`src/rtl/data_mem_ctrl_pkg.sv`:
```
// Shared encodings for the data memory controller: access sizes and FSM states.
package data_mem_ctrl_pkg;

  // Encoding of req_size.
  typedef enum logic [1:0] {
    SZ_BYTE    = 2'd0,
    SZ_HALF    = 2'd1,
    SZ_WORD    = 2'd2,
    SZ_ILLEGAL = 2'd3
  } size_e;

  // Controller state: clearing the array, or serving requests.
  typedef enum logic {
    ST_INIT = 1'b0,
    ST_RUN  = 1'b1
  } state_e;

endpackage

```
`src/rtl/dmem_lane_align.sv`:
```
// Byte-lane steering for the data memory: request checking, byte enables and
// write-data replication on the way in, lane selection and extension on the way out.
module dmem_lane_align
  import data_mem_ctrl_pkg::*;
#(
  parameter int DEPTH_BYTES = 256
) (
  // request side
  input  logic [31:0] addr_i,
  input  logic [1:0]  size_i,
  input  logic [31:0] wdata_i,
  output logic        err_o,
  output logic [3:0]  be_o,
  output logic [31:0] wdata_lane_o,
  // response side
  input  logic [31:0] rd_word_i,
  input  logic [1:0]  rd_off_i,
  input  logic [1:0]  rd_size_i,
  input  logic        rd_unsigned_i,
  output logic [31:0] rd_data_o
);

  size_e       req_sz;
  size_e       rd_sz;
  logic        misaligned;
  logic        illegal;
  logic        out_of_range;
  logic [3:0]  be_raw;
  logic [31:0] rd_shifted;

  assign req_sz = size_e'(size_i);
  assign rd_sz  = size_e'(rd_size_i);

  // Classify the request and place store data on the lanes it addresses.
  // NOTE: every signal written in an always_comb gets a default first, so no path leaves it unassigned and no latch is inferred.
  always_comb begin
    misaligned   = 1'b0;
    illegal      = 1'b0;
    be_raw       = 4'b0000;
    wdata_lane_o = wdata_i;
    case (req_sz)
      SZ_BYTE: begin
        be_raw       = 4'b0001 << addr_i[1:0];
        wdata_lane_o = {4{wdata_i[7:0]}};
      end
      SZ_HALF: begin
        misaligned   = addr_i[0];
        be_raw       = 4'b0011 << addr_i[1:0];
        wdata_lane_o = {2{wdata_i[15:0]}};
      end
      SZ_WORD: begin
        misaligned   = |addr_i[1:0];
        be_raw       = 4'b1111;
      end
      default: illegal = 1'b1;
    endcase
    // Aligned accesses never straddle a word and DEPTH_BYTES is a multiple of
    // 4, so checking the first byte covers every addressed byte.
    out_of_range = (addr_i >= 32'(DEPTH_BYTES));
    err_o        = misaligned | illegal | out_of_range;
    be_o         = err_o ? 4'b0000 : be_raw;
  end

  assign rd_shifted = rd_word_i >> {rd_off_i, 3'b000};

  // Pick the addressed lanes of the read word and sign- or zero-extend them.
  always_comb begin
    rd_data_o = 32'h0;
    case (rd_sz)
      SZ_BYTE: rd_data_o = rd_unsigned_i ? {24'h0, rd_shifted[7:0]}
                                         : {{24{rd_shifted[7]}}, rd_shifted[7:0]};
      SZ_HALF: rd_data_o = rd_unsigned_i ? {16'h0, rd_shifted[15:0]}
                                         : {{16{rd_shifted[15]}}, rd_shifted[15:0]};
      SZ_WORD: rd_data_o = rd_word_i;
      default: rd_data_o = 32'h0;
    endcase
  end

endmodule

```
`src/rtl/data_mem_ctrl.sv`:
```
// Word-organised data memory with byte/half/word access, a one-cycle response,
// a power-up clear sequence and a combinational tap bus onto a window of words.
module data_mem_ctrl
  import data_mem_ctrl_pkg::*;
#(
  parameter int DEPTH_BYTES = 256,
  parameter int NUM_TAPS    = 9,
  parameter int TAP_BASE    = 0
) (
  input  logic                    clk,
  input  logic                    reset,
  input  logic                    req_valid,
  output logic                    req_ready,
  input  logic                    req_we,
  input  logic [1:0]              req_size,
  input  logic                    req_unsigned,
  input  logic [31:0]             req_addr,
  input  logic [31:0]             req_wdata,
  output logic                    rsp_valid,
  output logic [31:0]             rsp_rdata,
  output logic                    rsp_err,
  output logic                    init_busy,
  output logic [32*NUM_TAPS-1:0]  taps
);

  localparam int WORDS     = DEPTH_BYTES / 4;
  localparam int AW        = (WORDS > 1) ? $clog2(WORDS) : 1;
  localparam int TAP_WORD0 = TAP_BASE / 4;

  state_e          state_q, state_d;
  logic [AW-1:0]   ptr_q, ptr_d;
  logic [31:0]     mem_q [WORDS];

  logic            accept;
  logic            wr_en;
  logic [AW-1:0]   widx;
  logic            req_err;
  logic [3:0]      req_be;
  logic [31:0]     wdata_lane;

  logic            rsp_valid_q;
  logic            rsp_err_q;
  logic            rsp_load_q;
  logic [1:0]      rd_off_q;
  logic [1:0]      rd_size_q;
  logic            rd_unsigned_q;
  logic [31:0]     rd_word_q;
  logic [31:0]     rd_ext;

  assign req_ready = (state_q == ST_RUN) && !reset;
  assign init_busy = (state_q == ST_INIT) || reset;
  assign accept    = req_valid && req_ready;
  assign wr_en     = accept && req_we;
  assign widx      = req_addr[AW+1:2];

  dmem_lane_align #(
    .DEPTH_BYTES (DEPTH_BYTES)
  ) u_lane_align (
    .addr_i        (req_addr),
    .size_i        (req_size),
    .wdata_i       (req_wdata),
    .err_o         (req_err),
    .be_o          (req_be),
    .wdata_lane_o  (wdata_lane),
    .rd_word_i     (rd_word_q),
    .rd_off_i      (rd_off_q),
    .rd_size_i     (rd_size_q),
    .rd_unsigned_i (rd_unsigned_q),
    .rd_data_o     (rd_ext)
  );

  // State and clear-pointer registers.
  // NOTE: clocked state uses non-blocking assignments so every register samples pre-edge values regardless of statement order.
  always_ff @(posedge clk) begin
    if (reset) begin
      state_q <= ST_INIT;
      ptr_q   <= '0;
    end else begin
      state_q <= state_d;
      ptr_q   <= ptr_d;
    end
  end

  // Walk the clear pointer through every word, then hand over to RUN.
  always_comb begin
    state_d = state_q;
    ptr_d   = ptr_q;
    case (state_q)
      ST_INIT: begin
        ptr_d = ptr_q + AW'(1);
        if (ptr_q == AW'(WORDS - 1)) state_d = ST_RUN;
      end
      ST_RUN:  ;
      default: state_d = ST_INIT;
    endcase
  end

  // Array write port: zero fill during INIT, byte-masked stores during RUN.
  // NOTE: the array has no reset branch; its contents are defined by the INIT sweep, which keeps it mappable to block RAM.
  always_ff @(posedge clk) begin
    if (!reset && state_q == ST_INIT) begin
      mem_q[ptr_q] <= 32'h0;
    end else if (wr_en) begin
      for (int b = 0; b < 4; b++) begin
        if (req_be[b]) mem_q[widx][8*b +: 8] <= wdata_lane[8*b +: 8];
      end
    end
  end

  // Synchronous read of the addressed word at the accept edge.
  always_ff @(posedge clk) begin
    if (accept) rd_word_q <= mem_q[widx];
  end

  // Response bookkeeping for the request accepted at this edge.
  always_ff @(posedge clk) begin
    if (reset) begin
      rsp_valid_q   <= 1'b0;
      rsp_err_q     <= 1'b0;
      rsp_load_q    <= 1'b0;
      rd_off_q      <= 2'b00;
      rd_size_q     <= 2'b00;
      rd_unsigned_q <= 1'b0;
    end else begin
      rsp_valid_q <= accept;
      if (accept) begin
        rsp_err_q     <= req_err;
        rsp_load_q    <= !req_we;
        rd_off_q      <= req_addr[1:0];
        rd_size_q     <= req_size;
        rd_unsigned_q <= req_unsigned;
      end
    end
  end

  assign rsp_valid = rsp_valid_q && !reset;
  assign rsp_err   = rsp_valid && rsp_err_q;
  assign rsp_rdata = (rsp_valid && rsp_load_q && !rsp_err_q) ? rd_ext : 32'h0;

  // Tap bus: a direct view of the tap window of the array.
  for (genvar k = 0; k < NUM_TAPS; k++) begin : g_taps
    assign taps[32*k +: 32] = mem_q[TAP_WORD0 + k];
  end

endmodule

```
`config.mk`:
```
export PLATFORM = asap7
export DESIGN_NAME = data_mem_ctrl
export DESIGN_NICKNAME = d
export VERILOG_FILES = /design/src/rtl/data_mem_ctrl_pkg.sv /design/src/rtl/dmem_lane_align.sv /design/src/rtl/data_mem_ctrl.sv
export SDC_FILE = /design/constraint.sdc
export NUM_CORES = 2
export LEC_CHECK = 0
export ABC_AREA = 1
export BUFFER_PORTS_ARGS = -buffer_cell BUFx4_ASAP7_75t_R
export CORE_AREA = 1.5 1.5 63.3 63.5
export CORNER = WC
export DETAILED_ROUTE_END_ITERATION = 8
export DIE_AREA = 0 0 64.8 65
export PLACE_DENSITY = 0.71
export SETUP_SLACK_MARGIN = 40.0
export SYNTH_ARGS = -nofsm -noshare
export SYNTH_HDL_FRONTEND = slang
export SYNTH_SLANG_ARGS = --single-unit
```
`constraint.sdc`:
```
# times in ps, capacitances in fF
create_clock -name clk -period 844 [get_ports clk]
set_input_delay 0 -clock clk [delete_from_list [all_inputs] [get_ports clk]]
set_output_delay 0 -clock clk [all_outputs]
set_load 0.5 [all_outputs]
```
* Word level (Yosys, flattened, before mapping) *
Memories as Yosys holds them, arrays and structs flattened. A register that Yosys moved wholly into a read port is not among the register bits.
Index checks and enable logic that the tools add are counted.

cells by class
  bitwise logic cells = 3
  add/subtract/negate cells = 1
  equal/unequal tests = 5
  shift operators = 3
  magnitude comparators = 1
  multiplexer cells = 32
  reductions and logical operators = 17

operators by type and width
  operator             count
  $mux 32              4
  $pmux 32 s3          1
  $pmux 32 s2          1
  $ge 32x9->1 const B  1
  $reduce_or 32->1     1
  $shr 32x5->16        1
  $mux 1               21
  $pmux 4 s3           1
  $logic_and 1x1->1    8
  $mux 4               2
  $add 6x1->6 const B  1
  $eq 6x6->1 const B   1
  $mux 6               1
  $eq 2x1->1 const B   2
  $eq 2x2->1 const B   2
  $logic_not 2->1      2
  $shl 1x2->4 const A  1
  $shl 2x2->4 const A  1
  $logic_not 1->1      3
  $reduce_or 3->1      1
  $or 1x1->1           2
  $pmux 1 s2           1
  $reduce_or 2->1      1
  $logic_or 1x1->1     1
  $not 1->1            1

word-level totals
  bits in writable memories = 2,048
  memories kept = 1
  bits of input ports = 71
  register bits after elaboration = 15
  logic and storage cells = 71

memory list
  name   depth  bits a word  rd ports  clocked after memory_dff  wr ports  RTL line             source
  mem_q  64     32           10        1                         1         data_mem_ctrl.sv:32  logic [31:0] mem_q [WORDS];

* Depth between registers and ports, before layout *
  depth in word-level cells = 12
  mapped depth = 16

* Hierarchy *
A second synthesis with hierarchy kept.

second synthesis, totals
  cells, all modules = 15,759
  area, all modules = 2,252.377 µm²

by module, submodules not included
  module           instances  area an instance (µm²)  seq. area each (µm²)  cells each
  data_mem_ctrl    1          2,225.272               610.902               15,468
  dmem_lane_align  1          27.104                  0.000                 291

* Worst setup path before layout *
No wires, ideal clock.

  kind = register to register
  start point = reg state_q
  end point = mem mem_q[54][0]
  period minus slack after synthesis = 709.5 ps
  cell stages (with the launch flop) = 16
  library setup time = 30.0 ps
  path buffers = 3
  setup slack = 134.5 ps
  arrival time = 679.4 ps
  path through = DFFHQNx1 BUFx3 NOR3x2 NAND3x2 NOR2x1 OAI21x1 BUFx6f AOI21x1 INVx1 NAND2x2 NAND2x1 NOR2x2 NAND2x2 BUFx2 OAI21x1 NAND2x1

on the way
  longest elaborated chain between the ends = 8

ends and longest elaborated chain
  what                                              RTL line              source
  from (decl)                                       data_mem_ctrl.sv:30   state_e state_q, state_d;
  from (signal assigned)                            data_mem_ctrl.sv:79   state_q <= state_d;
  $logic_and 1x1->1                                 data_mem_ctrl.sv:50   assign req_ready = (state_q == ST_RUN) && !reset;
  $logic_and 1x1->1                                 data_mem_ctrl.sv:52   assign accept = req_valid && req_ready;
  $logic_and 1x1->1                                 data_mem_ctrl.sv:53   assign wr_en = accept && req_we;
  $mux 1                                            data_mem_ctrl.sv:103  end else if (wr_en) begin
  $mux 1                                            data_mem_ctrl.sv:101  if (!reset && state_q == ST_INIT) begin
  $mux 1 (implied by the code)                      data_mem_ctrl.sv:105  if (req_be[b]) mem_q[widx][8*b +: 8] <= wdata_lane[8*b +: 8];
  $reduce_or 32->1 (no source line)                 -
  $mux 32 (no source line) (tied with other cells)  -
  to (decl)                                         data_mem_ctrl.sv:32

Parallel ways exist; a longest one is shown, timed or not.

* Worst setup path after layout *
  start point = reg state_q
  end point = mem mem_q[8][26]

The elaborated chain is that of the path after synthesis.

==> flow_summary.toml <==
[critical_path]
regToRegSetupSlack_ps = 40
worst-endpoint-required_ps = 1003
worst_setup_path_start_kind = "flip-flop"
timing.critical_path.from = "state_q"
endpoint_kind = "flip-flop"
r2r-start = "state_q"
path_class = "flip-flop to flip-flop"
r2r.worst_path.cells = 13
r2r-end = "mem_q[8][26]"
cp_max_fo = 13
critPathArrivalTime_ps = 963

[power_and_ir_drop]
power.switching_fraction_pct = 24.21
ir_drop_v = 0.002371
design_power_total_w = 0.005134
relative_contribution_of_sequential_cells_to_total_power_pct = 45.5
powerDensity_nw_per_um2 = 2547
switching_power_w = 0.001243
p_int_w = 0.003867
p_leak_nw = 24170
pwr-share-clk_pct = 44.2
comb_power_share_pct = 10.3

[route]
wirelength_per_cell_um = 3.551
post-route-drc-count = 0
drt-initial-drc-count = 2762
antenna_violating_nets_post_route = 0
detailroute.via_count = 139700
drtPass1Iterations = 5
routed_wirelength_mm = 57.12
via_per_inst = 8.688

[cells_and_area]
multi_input_area_um2 = 1085
layout-drive-gt1-share_pct = 15.71
fillCellCount = 19010
diode_insertion_count_for_antenna_repair = 0
final-seq-area_um2 = 610.9
nets = 15370
finalCoreUtilization_pct = 52.77
synthToLayoutAreaGrowth_pct = 5.911

[worst_hold_path]
timing.hold.worst.start = "req_wdata[21]"
min_path_type = "primary input to flip-flop"
min_to = "mem_q[6][21]"
min_delay_path_depth = 6

[synthesis]
postSynth.topFlopCell = "DFFHQNx1_ASAP7_75t_R"
asyncSetResetFlopFracSynth_pct = 0
postSynthCellCount = 15320
top_cells_by_area_synth = "DFFHQNx1_ASAP7_75t_R, NAND3x1_ASAP7_75t_R, OAI21x1_ASAP7_75t_R"
synth_largest_area_cell = "DFFHQNx1_ASAP7_75t_R"
mean_cell_area_of_the_mapped_netlist_um2 = 0.1242
synth_nets = 15390
sequential_area_share_after_synthesis_pct = 32.10
yosys.cell_types.count = 36
mappedNetlistArea_um2 = 1903
yosys_register_bits = 2095
synthesis.yosys.warnings = 1
synthDominantCellAreaShare_pct = 32.10

[timing]
period_minus_slack_ps = 803.7
timing.fmax_mhz = 1244
slew_viol_final = 0
post-route-period-util_pct = 95.23
worstMarginPinSlew_ps = 302.6
timing.slew.headroom_pct = 5.447
fin_clk_skew_ps = 28.27
grt_setup_unrepaired = "yes"
timing.final.hold_violations = 0
report.final.setup_viol = 0

[die]
fp.dieW_um = 64.80
floorplan.core_area_um2 = 3820
io_pins = 395
initial_utilization_pct = 49.83
fp-row-count = 229
die_height_um = 65
design.die.area_um2 = 4212

[clocking]
clk_latency_worst_skew_pair_ps = 183
clock_sinks = 2095
clock_path_buffers = 4
clock-root-buffer = "BUFx16f_ASAP7_75t_R"
cts.reportedPaths.clkPinSlew_ps = 23
htree_levels = 3
tritoncts = "done"
cts_buffers = 124

[placed_design]
dp_hpwl_mm = 38.67
globalplace.congestion = 0.6346
port_buffers = 394

[grt]
global_route.usage.total_pct = 15.60
grt_pass1_wl_mm = 79.53
via_count_of_the_first_global_routing_pass = 115300
grt_max_degree = 91
overflow = 0

[run_status]
status = "finished, final reports clean"

[flow_run]
maxCapViolations = 0
Yosys cell counts, types with 146 or more instances:
library cell / count
AO21x1_ASAP7_75t_R: 1552
AOI21x1_ASAP7_75t_R: 146
BUFx2_ASAP7_75t_R: 1187
BUFx3_ASAP7_75t_R: 227
DFFHQNx1_ASAP7_75t_R: 2095
INVx1_ASAP7_75t_R: 2142
NAND2x1_ASAP7_75t_R: 2064
NAND3x1_ASAP7_75t_R: 1846
NOR2x1_ASAP7_75t_R: 337
OA21x2_ASAP7_75t_R: 603
OAI21x1_ASAP7_75t_R: 2486
metrics by stage:
| step | worst slack, ps | TNS [ps] | cells | hold WS, ps | instance area, um2 |
|---|---|---|---|---|---|
| after CTS | 19.97 | 0 | 16030 | 0.5281 | 2010 |
| after global placement | -32.09 | -1927 | 15610 | 63.04 | 1922 |
| final | 40.29 | 0 | 16080 | 30.57 | 2016 |
| after global routing | 29.57 | 0 | 16080 | 17.08 | 2016 |
| after detailed placement | -31.22 | -2296 | 15610 | 64.05 | 1922 |
| after floorplan | 134.5 | 0 | 15320 | 12.72 | 1903 |
area by class of cell:
| class | count | area share [%] |
|---|---|---|
| clock buffers | 208 | 3.319 |
| clock inverters | 19 | 0.1295 |
| inverters | 2150 | 4.697 |
| multi-input cells | 9564 | 53.81 |
| flip-flops and latches | 2095 | 30.31 |
| well taps | 689 | 0.9967 |
| repair buffers | 1359 | 6.736 |
critical path: stages, from the launching register on:
cell,delay [ps]
DFFHQNx1_ASAP7_75t_R,98
NOR3x2_ASAP7_75t_R,44
NAND3x2_ASAP7_75t_R,35
NOR2x1_ASAP7_75t_R,29
OAI21x1_ASAP7_75t_R,31
BUFx4f_ASAP7_75t_R,57
AOI21x1_ASAP7_75t_R,37
INVx1_ASAP7_75t_R,33
NAND2x2_ASAP7_75t_R,37
BUFx6f_ASAP7_75t_R,43
NAND3x2_ASAP7_75t_R,66
NOR2x1_ASAP7_75t_R,102
NAND2x1_ASAP7_75t_R,114
OAI21x1_ASAP7_75t_R,31
worst max-delay path by stage:
stage,cells after the start,end
2_1_floorplan,15,mem_q[54][0]
3_3_place_gp,13,mem_q[1][20]
3_5_place_dp,13,mem_q[1][4]
4_1_cts,14,mem_q[54][20]
5_1_grt,14,mem_q[5][23]
6_report,13,mem_q[8][26]
cells by family (layout without fill, tap and decap cells):
logic type / after synthesis / count (layout) / share of synthesized area (%)
AO/OA/AOI/OAI: 5049 / 5049 / 28.63
buffers and inverters: 3661 / 3736 / 11.08
flip-flops: 2095 / 2095 / 32.10
AND/OR/NAND/NOR: 4515 / 4515 / 28.19
power by group through the flow:
stage / Clock (W) / Combinational [W] / Sequential (W)
5_1_grt: 0.00233 / 0.000536 / 0.00233
4_1_cts: 0.00226 / 0.000516 / 0.00234
3_3_place_gp: 0 / 0.000503 / 0.00242
6_report: 0.00227 / 0.000527 / 0.00234
2_1_floorplan: 0 / 0.000410 / 0.00241
3_5_place_dp: 0 / 0.000503 / 0.00242
metal layers:
| metal | vias up | track usage [%] | routed length [um] |
|---|---|---|---|
| M6 | 0 | 0 | 38 |
| M7 | - | 0 | 0 |
| M4 | 839 | 6.126 | 9175 |
| M2 | 77940 | 36.16 | 18900 |
| M1 | 49690 | - | - |
| M5 | 32 | 2.517 | 1502 |
| M3 | 11230 | 31.27 | 27500 |
state kept, by name, summed over array words and instances, names as in the netlist:
name           cells
mem_q           2048
ptr_q              6
rd_off_q           2
rd_size_q          2
rd_unsigned_q      1
rd_word_q         32
rsp_err_q          1
rsp_load_q         1
rsp_valid_q        1
state_q            1
cell usage in the layout (no fill, tap or decap), types with 2 or more instances in the layout:
| cell type | netlist | layout |
|---|---|---|
| AO21x1_ASAP7_75t_R | 1552 | 1552 |
| BUFx16f_ASAP7_75t_R | 0 | 9 |
| BUFx24_ASAP7_75t_R | 0 | 122 |
| AND3x1_ASAP7_75t_R | 72 | 72 |
| OA211x2_ASAP7_75t_R | 6 | 6 |
| INVx4_ASAP7_75t_R | 2 | 11 |
| OR3x1_ASAP7_75t_R | 26 | 26 |
| BUFx4f_ASAP7_75t_R | 1 | 33 |
| BUFx12_ASAP7_75t_R | 0 | 2 |
| AO32x1_ASAP7_75t_R | 9 | 9 |
| INVx3_ASAP7_75t_R | 1 | 14 |
| NOR3x1_ASAP7_75t_R | 5 | 4 |
| NAND2x1_ASAP7_75t_R | 2064 | 2048 |
| NOR2x1_ASAP7_75t_R | 337 | 317 |
| AND2x4_ASAP7_75t_R | 0 | 5 |
| AO221x1_ASAP7_75t_R | 78 | 78 |
| OAI21x1_ASAP7_75t_R | 2486 | 2486 |
| BUFx6f_ASAP7_75t_R | 3 | 229 |
| NOR3x2_ASAP7_75t_R | 5 | 6 |
| BUFx2_ASAP7_75t_R | 1187 | 485 |
| INVx2_ASAP7_75t_R | 4 | 5 |
| BUFx4_ASAP7_75t_R | 82 | 392 |
| NAND2x2_ASAP7_75t_R | 36 | 52 |
| AOI211x1_ASAP7_75t_R | 96 | 96 |
| BUFx3_ASAP7_75t_R | 227 | 127 |
| DFFHQNx1_ASAP7_75t_R | 2095 | 2095 |
| NAND3x2_ASAP7_75t_R | 13 | 19 |
| AND2x2_ASAP7_75t_R | 96 | 91 |
| BUFx10_ASAP7_75t_R | 0 | 28 |
| AOI21x1_ASAP7_75t_R | 146 | 146 |
| OAI22x1_ASAP7_75t_R | 64 | 64 |
| INVx1_ASAP7_75t_R | 2142 | 2132 |
| INVx5_ASAP7_75t_R | 1 | 3 |
| BUFx5_ASAP7_75t_R | 11 | 138 |
| NOR2x2_ASAP7_75t_R | 13 | 33 |
| OA21x2_ASAP7_75t_R | 603 | 603 |
| NAND3x1_ASAP7_75t_R | 1846 | 1840 |
| AOI22x1_ASAP7_75t_R | 8 | 8 |
timing repair:
item / CTS / global route
endpoints found under the hold margin: 243 / 0
resized for setup: 39 / 26
pin swaps: 26 / 15
setup endpoints to repair: 1320 / 1668
hold buffers: 129 / 0
setup buffers: 58 / 58
No activity file was read; power rests on OpenSTA's default activity.
